**config.mk**
```make
export PLATFORM = asap7
export DESIGN_NAME = branch_flag_unit_flat
export DESIGN_NICKNAME = d
export VERILOG_FILES = /design/src/rtl/branch_flag_if.sv /design/src/rtl/branch_flag_unit.sv /design/src/flat_wrapper.sv
export SDC_FILE = /design/constraint.sdc
export NUM_CORES = 1
export LEC_CHECK = 0
export ABC_CLOCK_PERIOD_IN_PS = 395
export BUFFER_PORTS_ARGS = -buffer_cell BUFx2_ASAP7_75t_R
export CAP_MARGIN = 30
export CELL_PAD_IN_SITES_DETAIL_PLACEMENT = 0
export CELL_PAD_IN_SITES_GLOBAL_PLACEMENT = 2
export CORE_AREA = 1 1 6.9 6.5
export CORNER = TC
export DETAILED_ROUTE_END_ITERATION = 10
export DIE_AREA = 0 0 7.9 7.5
export HOLD_SLACK_MARGIN = 12.0
export MAX_ROUTING_LAYER = M5
export PLACE_DENSITY = 0.87
export SLEW_MARGIN = 20
export SYNTH_ARGS = -nofsm -noshare
export SYNTH_HDL_FRONTEND = slang
export SYNTH_SLANG_ARGS = --single-unit
```
**constraint.sdc**
```tcl
# times in ps, capacitances in fF
create_clock -name clk -period 395 [get_ports clk]
set_input_delay 59.25 -clock clk [delete_from_list [all_inputs] [get_ports clk]]
set_output_delay 59.25 -clock clk [all_outputs]
set_load 1 [all_outputs]
```
**src/rtl/branch_flag_if.sv**
```systemverilog
// EX-stage flag-writing handshake plus the forwarded branch flags it feeds.
// The master drives the EX side; the slave (the flag unit) drives the flags.
interface branch_flag_if #(parameter int DATA_WIDTH = 8);
  logic                  ex_valid;
  logic                  ex_dest;
  logic [DATA_WIDTH-1:0] ex_result;
  logic                  ex_carry;
  logic                  ex_carry_we;
  logic                  stall;
  logic                  flush;
  logic                  ZA, NA, CA, ZB, NB, CB;
  logic                  pend_a, pend_b;

  modport master (
    output ex_valid, ex_dest, ex_result, ex_carry, ex_carry_we, stall, flush,
    input  ZA, NA, CA, ZB, NB, CB, pend_a, pend_b
  );
  modport slave (
    input  ex_valid, ex_dest, ex_result, ex_carry, ex_carry_we, stall, flush,
    output ZA, NA, CA, ZB, NB, CB, pend_a, pend_b
  );
endinterface

```
**src/rtl/branch_flag_unit.sv**
```systemverilog
// Zero/sign/carry flags for accumulators A and B.
// Each update sits in a one-entry MEM stage, then commits to the architectural flags.
module branch_flag_unit #(
  parameter int DATA_WIDTH = 8
) (
  input  logic       clk,
  input  logic       reset,
  branch_flag_if.slave bus
);
  typedef struct packed {
    logic z;
    logic n;
    logic c;
  } flags_t;

  // Index 0 = accumulator A, index 1 = accumulator B.
  flags_t [1:0] arch_q, arch_d;
  flags_t       m_q, m_d;
  logic         m_valid_q, m_valid_d;
  logic         m_dest_q, m_dest_d;
  flags_t [1:0] fwd;
  flags_t       ex_f;

  // The youngest in-flight entry overrides the committed value of its accumulator.
  always_comb begin
    fwd = arch_q;
    if (m_valid_q) fwd[m_dest_q] = m_q;
  end

  // Carry-preserving ops take the forwarded C so back-to-back updates chain correctly.
  always_comb begin
    ex_f.z = (bus.ex_result == '0);
    ex_f.n = bus.ex_result[DATA_WIDTH-1];
    ex_f.c = bus.ex_carry_we ? bus.ex_carry : fwd[bus.ex_dest].c;
  end

  always_comb begin
    arch_d    = arch_q;
    m_valid_d = m_valid_q;
    m_dest_d  = m_dest_q;
    m_d       = m_q;
    if (!bus.stall) begin
      if (m_valid_q) arch_d[m_dest_q] = m_q;
      m_valid_d = bus.ex_valid && !bus.flush;
      if (m_valid_d) begin
        m_dest_d = bus.ex_dest;
        m_d      = ex_f;
      end
    end
  end

  always_ff @(posedge clk or posedge reset) begin
    if (reset) begin
      arch_q    <= '0;
      m_q       <= '0;
      m_valid_q <= 1'b0;
      m_dest_q  <= 1'b0;
    end else begin
      arch_q    <= arch_d;
      m_q       <= m_d;
      m_valid_q <= m_valid_d;
      m_dest_q  <= m_dest_d;
    end
  end

  assign bus.ZA     = fwd[0].z;
  assign bus.NA     = fwd[0].n;
  assign bus.CA     = fwd[0].c;
  assign bus.ZB     = fwd[1].z;
  assign bus.NB     = fwd[1].n;
  assign bus.CB     = fwd[1].c;
  assign bus.pend_a = m_valid_q && !m_dest_q;
  assign bus.pend_b = m_valid_q &&  m_dest_q;
endmodule

```
**src/flat_wrapper.sv**
```systemverilog
// flat-port wrapper written by rule: the top's interface ports become plain ports
module branch_flag_unit_flat 
#(
  parameter int DATA_WIDTH = 8
)
  (clk, reset, bus_ex_valid, bus_ex_dest, bus_ex_result, bus_ex_carry, bus_ex_carry_we, bus_stall, bus_flush, bus_ZA, bus_NA, bus_CA, bus_ZB, bus_NB, bus_CB, bus_pend_a, bus_pend_b);
  branch_flag_if #(.DATA_WIDTH(DATA_WIDTH)) bus_i ();
  input  logic clk;
  input  logic reset;
  input wire logic [$bits(bus_i.ex_valid)-1:0] bus_ex_valid;
  input wire logic [$bits(bus_i.ex_dest)-1:0] bus_ex_dest;
  input wire logic [$bits(bus_i.ex_result)-1:0] bus_ex_result;
  input wire logic [$bits(bus_i.ex_carry)-1:0] bus_ex_carry;
  input wire logic [$bits(bus_i.ex_carry_we)-1:0] bus_ex_carry_we;
  input wire logic [$bits(bus_i.stall)-1:0] bus_stall;
  input wire logic [$bits(bus_i.flush)-1:0] bus_flush;
  output wire logic [$bits(bus_i.ZA)-1:0] bus_ZA;
  output wire logic [$bits(bus_i.NA)-1:0] bus_NA;
  output wire logic [$bits(bus_i.CA)-1:0] bus_CA;
  output wire logic [$bits(bus_i.ZB)-1:0] bus_ZB;
  output wire logic [$bits(bus_i.NB)-1:0] bus_NB;
  output wire logic [$bits(bus_i.CB)-1:0] bus_CB;
  output wire logic [$bits(bus_i.pend_a)-1:0] bus_pend_a;
  output wire logic [$bits(bus_i.pend_b)-1:0] bus_pend_b;
  assign bus_i.ex_valid = bus_ex_valid;
  assign bus_i.ex_dest = bus_ex_dest;
  assign bus_i.ex_result = bus_ex_result;
  assign bus_i.ex_carry = bus_ex_carry;
  assign bus_i.ex_carry_we = bus_ex_carry_we;
  assign bus_i.stall = bus_stall;
  assign bus_i.flush = bus_flush;
  assign bus_ZA = bus_i.ZA;
  assign bus_NA = bus_i.NA;
  assign bus_CA = bus_i.CA;
  assign bus_ZB = bus_i.ZB;
  assign bus_NB = bus_i.NB;
  assign bus_CB = bus_i.CB;
  assign bus_pend_a = bus_i.pend_a;
  assign bus_pend_b = bus_i.pend_b;
  branch_flag_unit #(.DATA_WIDTH(DATA_WIDTH)) u_core (.clk(clk), .reset(reset), .bus(bus_i));
endmodule
```
# Word level (Yosys, flattened, before mapping)
# Cells that the tools add are included.
# op_classes
muxes,7
bitwise_logic,1
magnitude_cmp,3
n_reduce_logical,8
# op_table
cell,n
$logic_not 8->1,1
$bwmux 6,1
$mux 6,1
$logic_and 1x1->1,4
$lt 1x2->1 const B,2
$demux 3 s1,1
$mux 1,3
$mux 3,1
$logic_not 1->1,2
$reduce_and 2->1,1
$ge 1x1->1 const B,1
$not 1->1,1
# word_totals
inputBits,16
regBits,11
wordCells,30

# Longest topological paths before layout
# Gate-level depths: netlist (run 1).
# logic_depth
depth_word,9
depth_mapped,5
mapped_depth_nobuf,4

# Worst setup path after synthesis (run 1)
# OpenSTA, ideal clock, no wires.
# synth_path
path_type,register to register
start,reg u_core.m_dest_q
end,reg u_core.m_q[0] (netlist bit)
required_time_ps,375.4
path_buffers,1
path_stages_with_launch,6
arrival_ps,193.1
setup_ps,19.6
path_slack_ps,182.3
synth_period_minus_slack_ps,212.7
path_cell_list,DFFASRHQNx1 > BUFx6f > OA211x2 > AO21x1 > AOI211x1 > OA211x2
# synth_between
elab_chain_cells,9
elab_cells_between_ends,10
classes_between,order compare: 2; mux: 7; reduce/logical: 1
# synth_rtl
item,line_no,text
from (decl),branch_flag_unit.sv:20,"logic m_dest_q, m_dest_d;"
from (signal assigned),branch_flag_unit.sv:62,m_dest_q <= m_dest_d;
$lt 1x2->1 (not written as such) / $ge 1x1->1 (equally long branches),branch_flag_unit.sv:27,if (m_valid_q) fwd[m_dest_q] = m_q;
$logic_and 1x1->1 (not written as such),branch_flag_unit.sv:27,
$mux 3 (not written as such),branch_flag_unit.sv:27,
$demux 3 s1 *,branch_flag_unit.sv:27,
$bwmux 6 *,branch_flag_unit.sv:27,
$mux 6 *,--,
$mux 1 (not written as such) * (2 in a row),branch_flag_unit.sv:34,ex_f.c = bus.ex_carry_we ? bus.ex_carry : fwd[bus.ex_dest].c;
$mux 1 *,branch_flag_unit.sv:34,
to (signal assigned),branch_flag_unit.sv:60,m_q <= m_d;
to (decl),branch_flag_unit.sv:18,"flags_t m_q, m_d;"
# Mark *: on every way between the ends. The rest lies on a longest branch, timed or not. The select of a mux whose other input is x is not followed.
# A chain may end at the register's enable or synchronous reset.

# Final worst setup path (run 1)
# layout_path
start,reg u_core.m_valid_q
end,out bus_ZA
# layout_between
elab_chain_cells,1
# layout_rtl
item,line_no,text
from (decl),branch_flag_unit.sv:19,"logic m_valid_q, m_valid_d;"
from (signal assigned),branch_flag_unit.sv:61,m_valid_q <= m_valid_d;
$mux 6,--,
to (decl),flat_wrapper.sv:17,output wire logic [$bits(bus_i.ZA)-1:0] bus_ZA;
# No other way between the ends.

==> results of run 1 <==
## area by class of cell
class	instances	area share, %
Multi-Input combinational cell	48	37.18
Sequential cell	11	31.46
Timing Repair Buffer	23	12.65
Tap cell	40	8.801
Tie cell	11	3.630
Clock buffer	4	3.190
Inverter	9	3.080
## flip-flops by register name, indices dropped and copies added, names as in the netlist
| signal | cells |
|---|---|
| u_core.arch_q | 6 |
| u_core.m_dest_q | 1 |
| u_core.m_q | 3 |
| u_core.m_valid_q | 1 |
## per-layer routing
metal / up-vias / global-route usage (%) / wire, microns
M2: 388 / 9.502 / 74
M5: 0 / 2.784 / 11
M1: 300 / - / -
M7: - / - / 0
M3: 39 / 7.709 / 84
M4: 13 / 1.462 / 15
M6: 0 / - / 0
## placed cells by master, fill, tap and decap left out
cell         instances
BUFx2               26
OA21x2              12
DFFASRHQNx1         11
TIEHIx1             11
INVx1                8
NAND2x1              7
AOI21x1              7
OR3x1                3
AO21x1               3
AND2x2               2
OA211x2              2
AND3x1               2
NOR2x1               2
INVx2                1
NAND2x2              1
AND4x1               1
NOR2x2               1
AOI211x1             1
OR2x2                1
OAI21x1              1
OR4x1                1
OR5x1                1
BUFx10               1
## worst max-delay path, stage by stage (launching register included)
cell and delay [ps]:
DFFASRHQNx1 93, INVx2 29, NAND2x2 24, NAND2x1 19, OA21x2 23, BUFx2 18
## worst max path at each step
| stage | from | end | slack [ps] | cells past startpoint |
|---|---|---|---|---|
| final | u_core.m_valid_q | bus_ZA | 86 | 5 |
| after detailed placement | u_core.m_dest_q | bus_ZA | 134 | 4 |
| after global placement | u_core.m_dest_q | bus_NA | 138 | 4 |
| after global routing | u_core.m_valid_q | bus_NA | 74 | 5 |
| after floorplan | u_core.m_dest_q | u_core.m_q[0] | 182 | 5 |
| after CTS | u_core.m_valid_q | bus_ZA | 85 | 5 |
## where the power goes
| group | switching (mW) | internal (mW) |
|---|---|---|
| combinational | 0.0177 | 0.0270 |
| clock | 0.0118 | 0.0183 |
| sequential | 0.0102 | 0.0403 |
## cell families after synthesis
logic type / count (synthesis) / share of synthesized area (%)
flops: 11 / 41.57
simple gates: 22 / 20.93
buf+inv: 13 / 8.866
other cells: 1 / 0.4360
compound gates: 26 / 28.20
==> flow_metrics.tcl, run 1 <==
set metrics [dict create \
    synth.largest_area_cell "DFFASRHQNx1" \
    seq_area_sq_um 4.170 \
    outcome "finished, final reports clean" \
    core_sq_um 31.49 \
    setup_viol 0 \
    required_ps 336 \
    ios 24 \
    cts_resized 0 \
    synth_top_area_share_pct 41.57 \
    synthFlopType "DFFASRHQNx1" \
    die_w_microns 7.900 \
    synth_most_common_cell "OA21x2" \
    cts.path.max_buffers 2 \
    async_reset_ff_share_pct 100.0 \
    seq_area_frac_synth_pct 41.57 \
    dpl_cell_area_sq_um 12.83 \
    hold_path_class "in -> async" \
    vias 740 \
    grt_overflow 0 \
    io_buffers 23 \
    fillers 168 \
    power.total_mw 0.1254 \
    dp_hpwl_microns 152.9 \
    place_ws_ps 134.3 \
    final_util_pct 42.08 \
    drtPass1Iterations 2 \
    grt_pass1_wl_microns 311 \
    wire_per_inst_microns 1.267 \
    finalHoldViolations 0 \
    max_freq_mhz 3238 \
    initial_utilization_pct 31.85 \
    reg2reg_slack_ps 157 \
    ys_types 24 \
    fin_cells 146 \
    multi_input_area_sq_um 4.928 \
    grtUsageTotal_pct 5.638 \
    wirelength_microns 185 \
    drv_slew 0 \
    grt_start_max_net_pins 12 \
    hold-worst-slack_ps 34.12 \
    peakVddDrop_v 0.003695 \
    ff2ff_path_depth 4 \
    worst_pin_slew_ps 106.5 \
    clkSinkCount 11 \
    synth.top_cells.by_count "OA21x2 (12), DFFASRHQNx1 (11), INVx1 (8)" \
    ys_warn_count 1 \
    critPathCaptureType "output port" \
    hold_buffers 0 \
    die_y_microns 7.500 \
    tns_ps 0 \
    synth.top_cells.by_area "DFFASRHQNx1 (42%), OA21x2 (12%), AOI21x1 (8.1%)" \
    slew_headroom_pct 66.71 \
    tritoncts "built" \
    rsz0062_at_grt "false" \
    worstSetupPathType "reg -> out" \
    cp_max_fo 10 \
    fin_worst_skew_ps 3.199 \
    drv_cap 0 \
    std_cell_rows 20 \
    avgSynthCellArea_sq_um 0.1374 \
    cellLeakagePower_nw 8.700 \
    n_antenna_cell 0 \
    drive_gt1_share_pct 44.34 \
    period_minus_slack_ps 308.8 \
    cts_max_level 1 \
    reg2reg_from "u_core.m_dest_q" \
    worstPathArrival_ps 250 \
    area_growth_pct 32.12 \
    clockRootBuffer "BUFx2" \
    drt_iter0_drc 5 \
    power.density_nw_per_um2 9458 \
    dp.cells 142 \
    ant_nets 0 \
    nNetsFinal 123 \
    syn_inst 73 \
    numCtsBuffers 3 \
    gp_congestion 0.5607 \
    grt_pass1_vias 732 \
    clk_pin_slew_worst_paths_ps 23 \
    r2r_end "u_core.m_q[0]" \
    postCtsSetupRepairBufs 0 \
    drc_errors 0 \
    fp.dieArea_sq_um 59.25 \
    ys_ff_latch 11 \
    post-route-period-util_pct 78.19 \
    worst_slack_ps 86.15 \
    fin_area_sq_um 13.25 \
    start_kind "register" \
    vias_per_cell 5.068 \
    syn_area_sq_um 10.03 \
    insertion_delay_ps 41 \
]
Power figures use the tool's default switching activity.
==> run 2: changes to the inputs <==
--- a/config.mk
+++ b/config.mk
@@ -5,18 +5,18 @@
 export SDC_FILE = /design/constraint.sdc
 export NUM_CORES = 1
 export LEC_CHECK = 0
-export ABC_CLOCK_PERIOD_IN_PS = 395
+export ABC_CLOCK_PERIOD_IN_PS = 290
 export BUFFER_PORTS_ARGS = -buffer_cell BUFx2_ASAP7_75t_R
 export CAP_MARGIN = 30
 export CELL_PAD_IN_SITES_DETAIL_PLACEMENT = 0
 export CELL_PAD_IN_SITES_GLOBAL_PLACEMENT = 2
-export CORE_AREA = 1 1 6.9 6.5
+export CORE_AREA = 1 1 7.1 6.7
 export CORNER = TC
 export DETAILED_ROUTE_END_ITERATION = 10
-export DIE_AREA = 0 0 7.9 7.5
+export DIE_AREA = 0 0 8.1 7.7
 export HOLD_SLACK_MARGIN = 12.0
 export MAX_ROUTING_LAYER = M5
-export PLACE_DENSITY = 0.87
+export PLACE_DENSITY = 0.82
 export SLEW_MARGIN = 20
 export SYNTH_ARGS = -nofsm -noshare
 export SYNTH_HDL_FRONTEND = slang
==> constraint.sdc (replaced) <==
# times in ps, capacitances in fF
create_clock -name clk -period 290 [get_ports clk]
set_input_delay 43.5 -clock clk [delete_from_list [all_inputs] [get_ports clk]]
set_output_delay 43.5 -clock clk [all_outputs]
set_load 1 [all_outputs]
==> run 2 against run 1 <==
Compared with the run above: register-to-register slack lost 94 ps; worst setup slack worse by 52 ps; sequential share of layout area decreased by 0.31 points; die area up 5.3%; critical path type unchanged; largest cell class unchanged; largest power group is now combinational logic.
==> flow_metrics.tcl, run 2 (synthesized netlist as in run 1, its figures left out) <==
set metrics [dict create \
    outcome "finished, final reports clean" \
    wire_per_inst_microns 1.376 \
    place_ws_ps 45.15 \
    cellLeakagePower_nw 8.820 \
    fp.dieArea_sq_um 62.37 \
    clk_pin_slew_worst_paths_ps 21 \
    cts_max_level 1 \
    regMostFlops "u_core.arch_q" \
    area_growth_pct 33.43 \
    setup_viol 0 \
    drc_errors 0 \
    fin_worst_skew_ps 2.496 \
    dp_hpwl_microns 161.8 \
    peakVddDrop_v 0.002041 \
    n_antenna_cell 0 \
    hold_buffers 0 \
    grtUsageTotal_pct 5.763 \
    nNetsFinal 126 \
    finalHoldViolations 0 \
    slew_headroom_pct 70.55 \
    worst_slack_ps 34.56 \
    cts.path.max_buffers 2 \
    hold_path_class "in -> async" \
    drv_slew 0 \
    core_sq_um 32.66 \
    max_freq_mhz 3915 \
    grt_overflow 0 \
    clockRootBuffer "BUFx2" \
    reg2reg_slack_ps 63 \
    io_buffers 23 \
    vias 775 \
    final_common_cell "BUFx2" \
    critPathCaptureType "output port" \
    drv_cap 0 \
    drt_iter0_drc 5 \
    gp_congestion 0.5435 \
    clkSinkCount 11 \
    seq_area_sq_um 4.170 \
    worstSetupPathType "reg -> out" \
    post-route-period-util_pct 88.08 \
    grt_pass1_vias 783 \
    period_minus_slack_ps 255.4 \
    top_regs "u_core.arch_q (6), u_core.m_q (3)" \
    grt_start_max_net_pins 12 \
    fillers 178 \
    power.density_nw_per_um2 12070 \
    drtPass1Iterations 4 \
    die_w_microns 8.100 \
    rsz0062_at_grt "false" \
    largest_register_ffs 6 \
    worstPathArrival_ps 212 \
    initial_utilization_pct 30.71 \
    ios 24 \
    die_y_microns 7.700 \
    grt_pass1_wl_microns 340 \
    std_cell_rows 20 \
    wirelength_microns 205 \
    insertion_delay_ps 40 \
    required_ps 247 \
    ant_nets 0 \
    worst_pin_slew_ps 94.23 \
    multi_input_area_sq_um 4.928 \
    layout_common_cells "BUFx2 (27), OA21x2 (12), DFFASRHQNx1 (11), TIEHIx1 (11), INVx1 (8)" \
    cp_max_fo 3 \
    vias_per_cell 5.201 \
    numCtsBuffers 3 \
    tritoncts "built" \
    tns_ps 0 \
    start_kind "register" \
    drive_gt1_share_pct 45.87 \
]
run 2: final timing paths:
check,cells past startpoint,to,from
max,4,bus_CB,u_core.m_dest_q
min,2,u_core.arch_q[4],reset
max reg2reg,5,u_core.m_q[0],u_core.m_dest_q
min reg2reg,1,u_core.arch_q[2],u_core.m_q[2]
max in group asynchronous,2,u_core.arch_q[3],reset
min in group clk,2,u_core.m_q[1],bus_ex_result[7]
run 2: final cells by class:
cell class | instances | share of cell area, %
multi-input cells | 48 | 36.82
repair buffers | 26 | 14.49
clock buffers | 4 | 2.179
inverters | 9 | 3.050
tie cells | 11 | 3.595
flip-flops and latches | 11 | 31.15
well taps | 40 | 8.715
run 2: metal layers:
metal | vias up | wire [microns] | part of all wire [%] | GRT usage [%]
M1 | 306 | - | - | -
M2 | 410 | 81 | 40 | 9.549
M3 | 45 | 92 | 45 | 8.046
M4 | 14 | 19 | 9.3 | 1.321
M5 | 0 | 12 | 5.9 | 2.908
M6 | 0 | 0 | 0 | -
M7 | - | 0 | 0 | -
run 2: what timing repair did:
action | CTS | global route
setup endpoints to repair | 2 | 0
setup buffers | 2 | 0
resized for setup | 0 | 0
run 2: power by group:
group          internal (mW)  switching (mW)  total, mW
Clock                 0.0140          0.0148     0.0288
Sequential            0.0550          0.0114     0.0663
Combinational         0.0387          0.0277     0.0665
Total                  0.108          0.0539      0.162
run 2: worst max-delay path, cell delays in order, from the launching register on:
cell and delay, ps:
DFFASRHQNx1 76, BUFx3 32, OA21x2 26, AOI21x1 15, BUFx2 23
run 2: metrics by stage:
step | instances | utilization [%] | instance area, sq um | power [mW] | hold slack [ps]
2_1_floorplan | 83 | - | 10.47 | 0.1170 | 45.10
3_3_place_gp | 143 | 39.55 | 12.92 | 0.1317 | 67.85
3_5_place_dp | 143 | 39.55 | 12.92 | 0.1326 | 67.22
4_1_cts | 149 | 40.98 | 13.38 | 0.1634 | 21.59
5_1_grt | 149 | 40.98 | 13.38 | 0.1691 | 21.53
6_report | 149 | 40.98 | 13.38 | 0.1616 | 20.39
==> run 3: changes to the inputs <==
--- a/config.mk
+++ b/config.mk
@@ -10,13 +10,13 @@
 export CAP_MARGIN = 30
 export CELL_PAD_IN_SITES_DETAIL_PLACEMENT = 0
 export CELL_PAD_IN_SITES_GLOBAL_PLACEMENT = 2
-export CORE_AREA = 1 1 7.1 6.7
+export CORE_AREA = 1 1 7.2 6.8
 export CORNER = TC
 export DETAILED_ROUTE_END_ITERATION = 10
-export DIE_AREA = 0 0 8.1 7.7
+export DIE_AREA = 0 0 8.2 7.8
 export HOLD_SLACK_MARGIN = 12.0
 export MAX_ROUTING_LAYER = M5
-export PLACE_DENSITY = 0.82
+export PLACE_DENSITY = 0.8
 export SLEW_MARGIN = 20
 export SYNTH_ARGS = -nofsm -noshare
 export SYNTH_HDL_FRONTEND = slang
==> run 3 against run 2 <==
Compared with the run above: core utilization is 2.7 points lower; clock skew is 0.47 ps lower; die area is 2.5% higher; worst setup slack worse by 15 ps; critical path depth did not move; sequential power grew 0.9%; worst hold slack improved by 0.99 ps; first-iteration DRC count grew to 5.0 times the previous value; maximum frequency decreased by 5.4%; wire length grew 0.49%; critical path type unchanged.
==> flow_metrics.tcl, run 3 (synthesized netlist as in run 1, its figures left out) <==
set metrics [dict create \
    clk_pin_slew_worst_paths_ps 21 \
    worst_slack_ps 19.95 \
    grt_start_max_net_pins 12 \
    drc_errors 0 \
    total_switching_power_mw 0.05373 \
    reg2reg_from "u_core.m_dest_q" \
    clkSinkCount 11 \
    grt_pass1_wl_microns 342 \
    gp_congestion 0.5413 \
    hold-worst-slack_ps 21.38 \
    nNetsFinal 125 \
    routed-wl-m3_microns 89 \
    die_y_microns 7.800 \
    drtPass1Iterations 2 \
    insertion_delay_ps 39 \
    layout_common_cells "BUFx2 (27), OA21x2 (12), DFFASRHQNx1 (11), TIEHIx1 (11), INVx1 (8)" \
    postCtsSetupRepairBufs 0 \
    vias 777 \
    numCtsBuffers 3 \
    power.density_nw_per_um2 12030 \
    critPathCaptureType "output port" \
    ff2ff_path_depth 4 \
    dp.cells 146 \
    wirelength_microns 206 \
    fin_area_sq_um 13.36 \
    area_growth_pct 33.14 \
    clockRootBuffer "BUFx2" \
    reg2reg_slack_ps 66 \
    worstPathArrival_ps 227 \
    m2Wirelength_microns 93 \
    dp_hpwl_microns 165.8 \
    max_freq_mhz 3703 \
    n_antenna_cell 0 \
    r2r_end "u_core.arch_q[5]" \
    grt_pass1_vias 777 \
    drt_iter0_drc 25 \
    finalHoldViolations 0 \
    grtUsageTotal_pct 5.613 \
    core_sq_um 34.90 \
    power.internal_mw 0.1069 \
    std_cell_rows 21 \
    io_buffers 23 \
    peakVddDrop_v 0.002572 \
    rsz0062_at_grt "false" \
    fin_worst_skew_ps 2.021 \
    outcome "finished, final reports clean" \
    place_ws_ps 66.17 \
    ios 24 \
    regMostFlops "u_core.arch_q" \
    dpl_cell_area_sq_um 13.06 \
    cts_resized 0 \
    start_kind "register" \
    largest_register_ffs 6 \
    vias_per_cell 5.180 \
    seqPwrFrac_pct 41.6 \
    die_w_microns 8.200 \
    drv_slew 0 \
    hold_path_class "in -> async" \
    cellLeakagePower_nw 8.708 \
    tritoncts "built" \
    final_common_cell "BUFx2" \
    cp_max_fo 7 \
    p_sw_share_pct 33.45 \
    cts.path.max_buffers 2 \
    hold_buffers 0 \
    slew_headroom_pct 69.55 \
    wl_m4_microns 14 \
    ant_nets 0 \
    initial_utilization_pct 28.74 \
    fillers 184 \
    setup_viol 0 \
    period_minus_slack_ps 270.0 \
    worstSetupPathType "reg -> out" \
    comb_power_share_pct 40.5 \
    fp.dieArea_sq_um 63.96 \
    drive_gt1_share_pct 45.37 \
    worst_pin_slew_ps 97.45 \
    post-route-period-util_pct 93.12 \
    grt_overflow 0 \
    clkPwrFrac_pct 17.8 \
    required_ps 247 \
    startpoint "u_core.m_dest_q" \
    fin_cells 150 \
    wire_per_inst_microns 1.373 \
    drv_cap 0 \
    cts_max_level 1 \
    top_regs "u_core.arch_q (6), u_core.m_q (3)" \
    tns_ps 0 \
]
==> run 3: cell types whose count changed in the layout (fill, tap and decap cells not counted) <==
cell,before,now
BUFx3,3,2
==> run 3: worst max-delay path by stage <==
| stage | cells past startpoint | endpoint |
|---|---|---|
| floorplan | 5 | u_core.m_q[0] |
| global placement | 4 | bus_NB |
| detailed placement | 4 | bus_NB |
| CTS | 4 | bus_NB |
| global route | 4 | bus_NB |
| finish | 4 | bus_NB |
==> run 3: cell type report <==
| type | instances | area (sq um) | area share (%) |
|---|---|---|---|
| clock buffer | 4 | 0.2916 | 2.183 |
| inverter | 9 | 0.4082 | 3.057 |
| multi-input combinational | 48 | 4.928 | 36.90 |
| sequential | 11 | 4.170 | 31.22 |
| tap | 42 | 1.225 | 9.170 |
| tie | 11 | 0.4811 | 3.603 |
| timing repair buffer | 25 | 1.852 | 13.86 |
==> run 3: power by group through the flow <==
stage | Sequential, mW | Clock (mW) | Combinational [mW]
2_1_floorplan | 0.0640 | 0 | 0.0530
3_3_place_gp | 0.0679 | 0 | 0.0650
3_5_place_dp | 0.0681 | 0 | 0.0656
4_1_cts | 0.0669 | 0.0294 | 0.0659
5_1_grt | 0.0677 | 0.0312 | 0.0689
6_report | 0.0669 | 0.0286 | 0.0651
==> run 3: metrics by stage <==
step | util [%] | power (mW)
after floorplan | - | 0.1170
after global placement | 37.43 | 0.1328
after detailed placement | 37.43 | 0.1337
after CTS | 38.26 | 0.1622
after global routing | 38.26 | 0.1678
final | 38.26 | 0.1606
==> run 3: layer usage <==
layer / GRT usage, % / part of all wire (%) / vias up
M4: 1.160 / 6.8 / 10
M5: 2.308 / 4.4 / 0
M1: - / - / 304
M3: 7.653 / 43 / 40
M2: 10.11 / 45 / 423
M7: - / 0 / -
M6: - / 0 / 0
==> run 3: critical path: stages (launching register included) <==
cell         delay (ps)
DFFASRHQNx1          87
BUFx3                38
OA21x2               27
AOI21x1              12
BUFx2                21
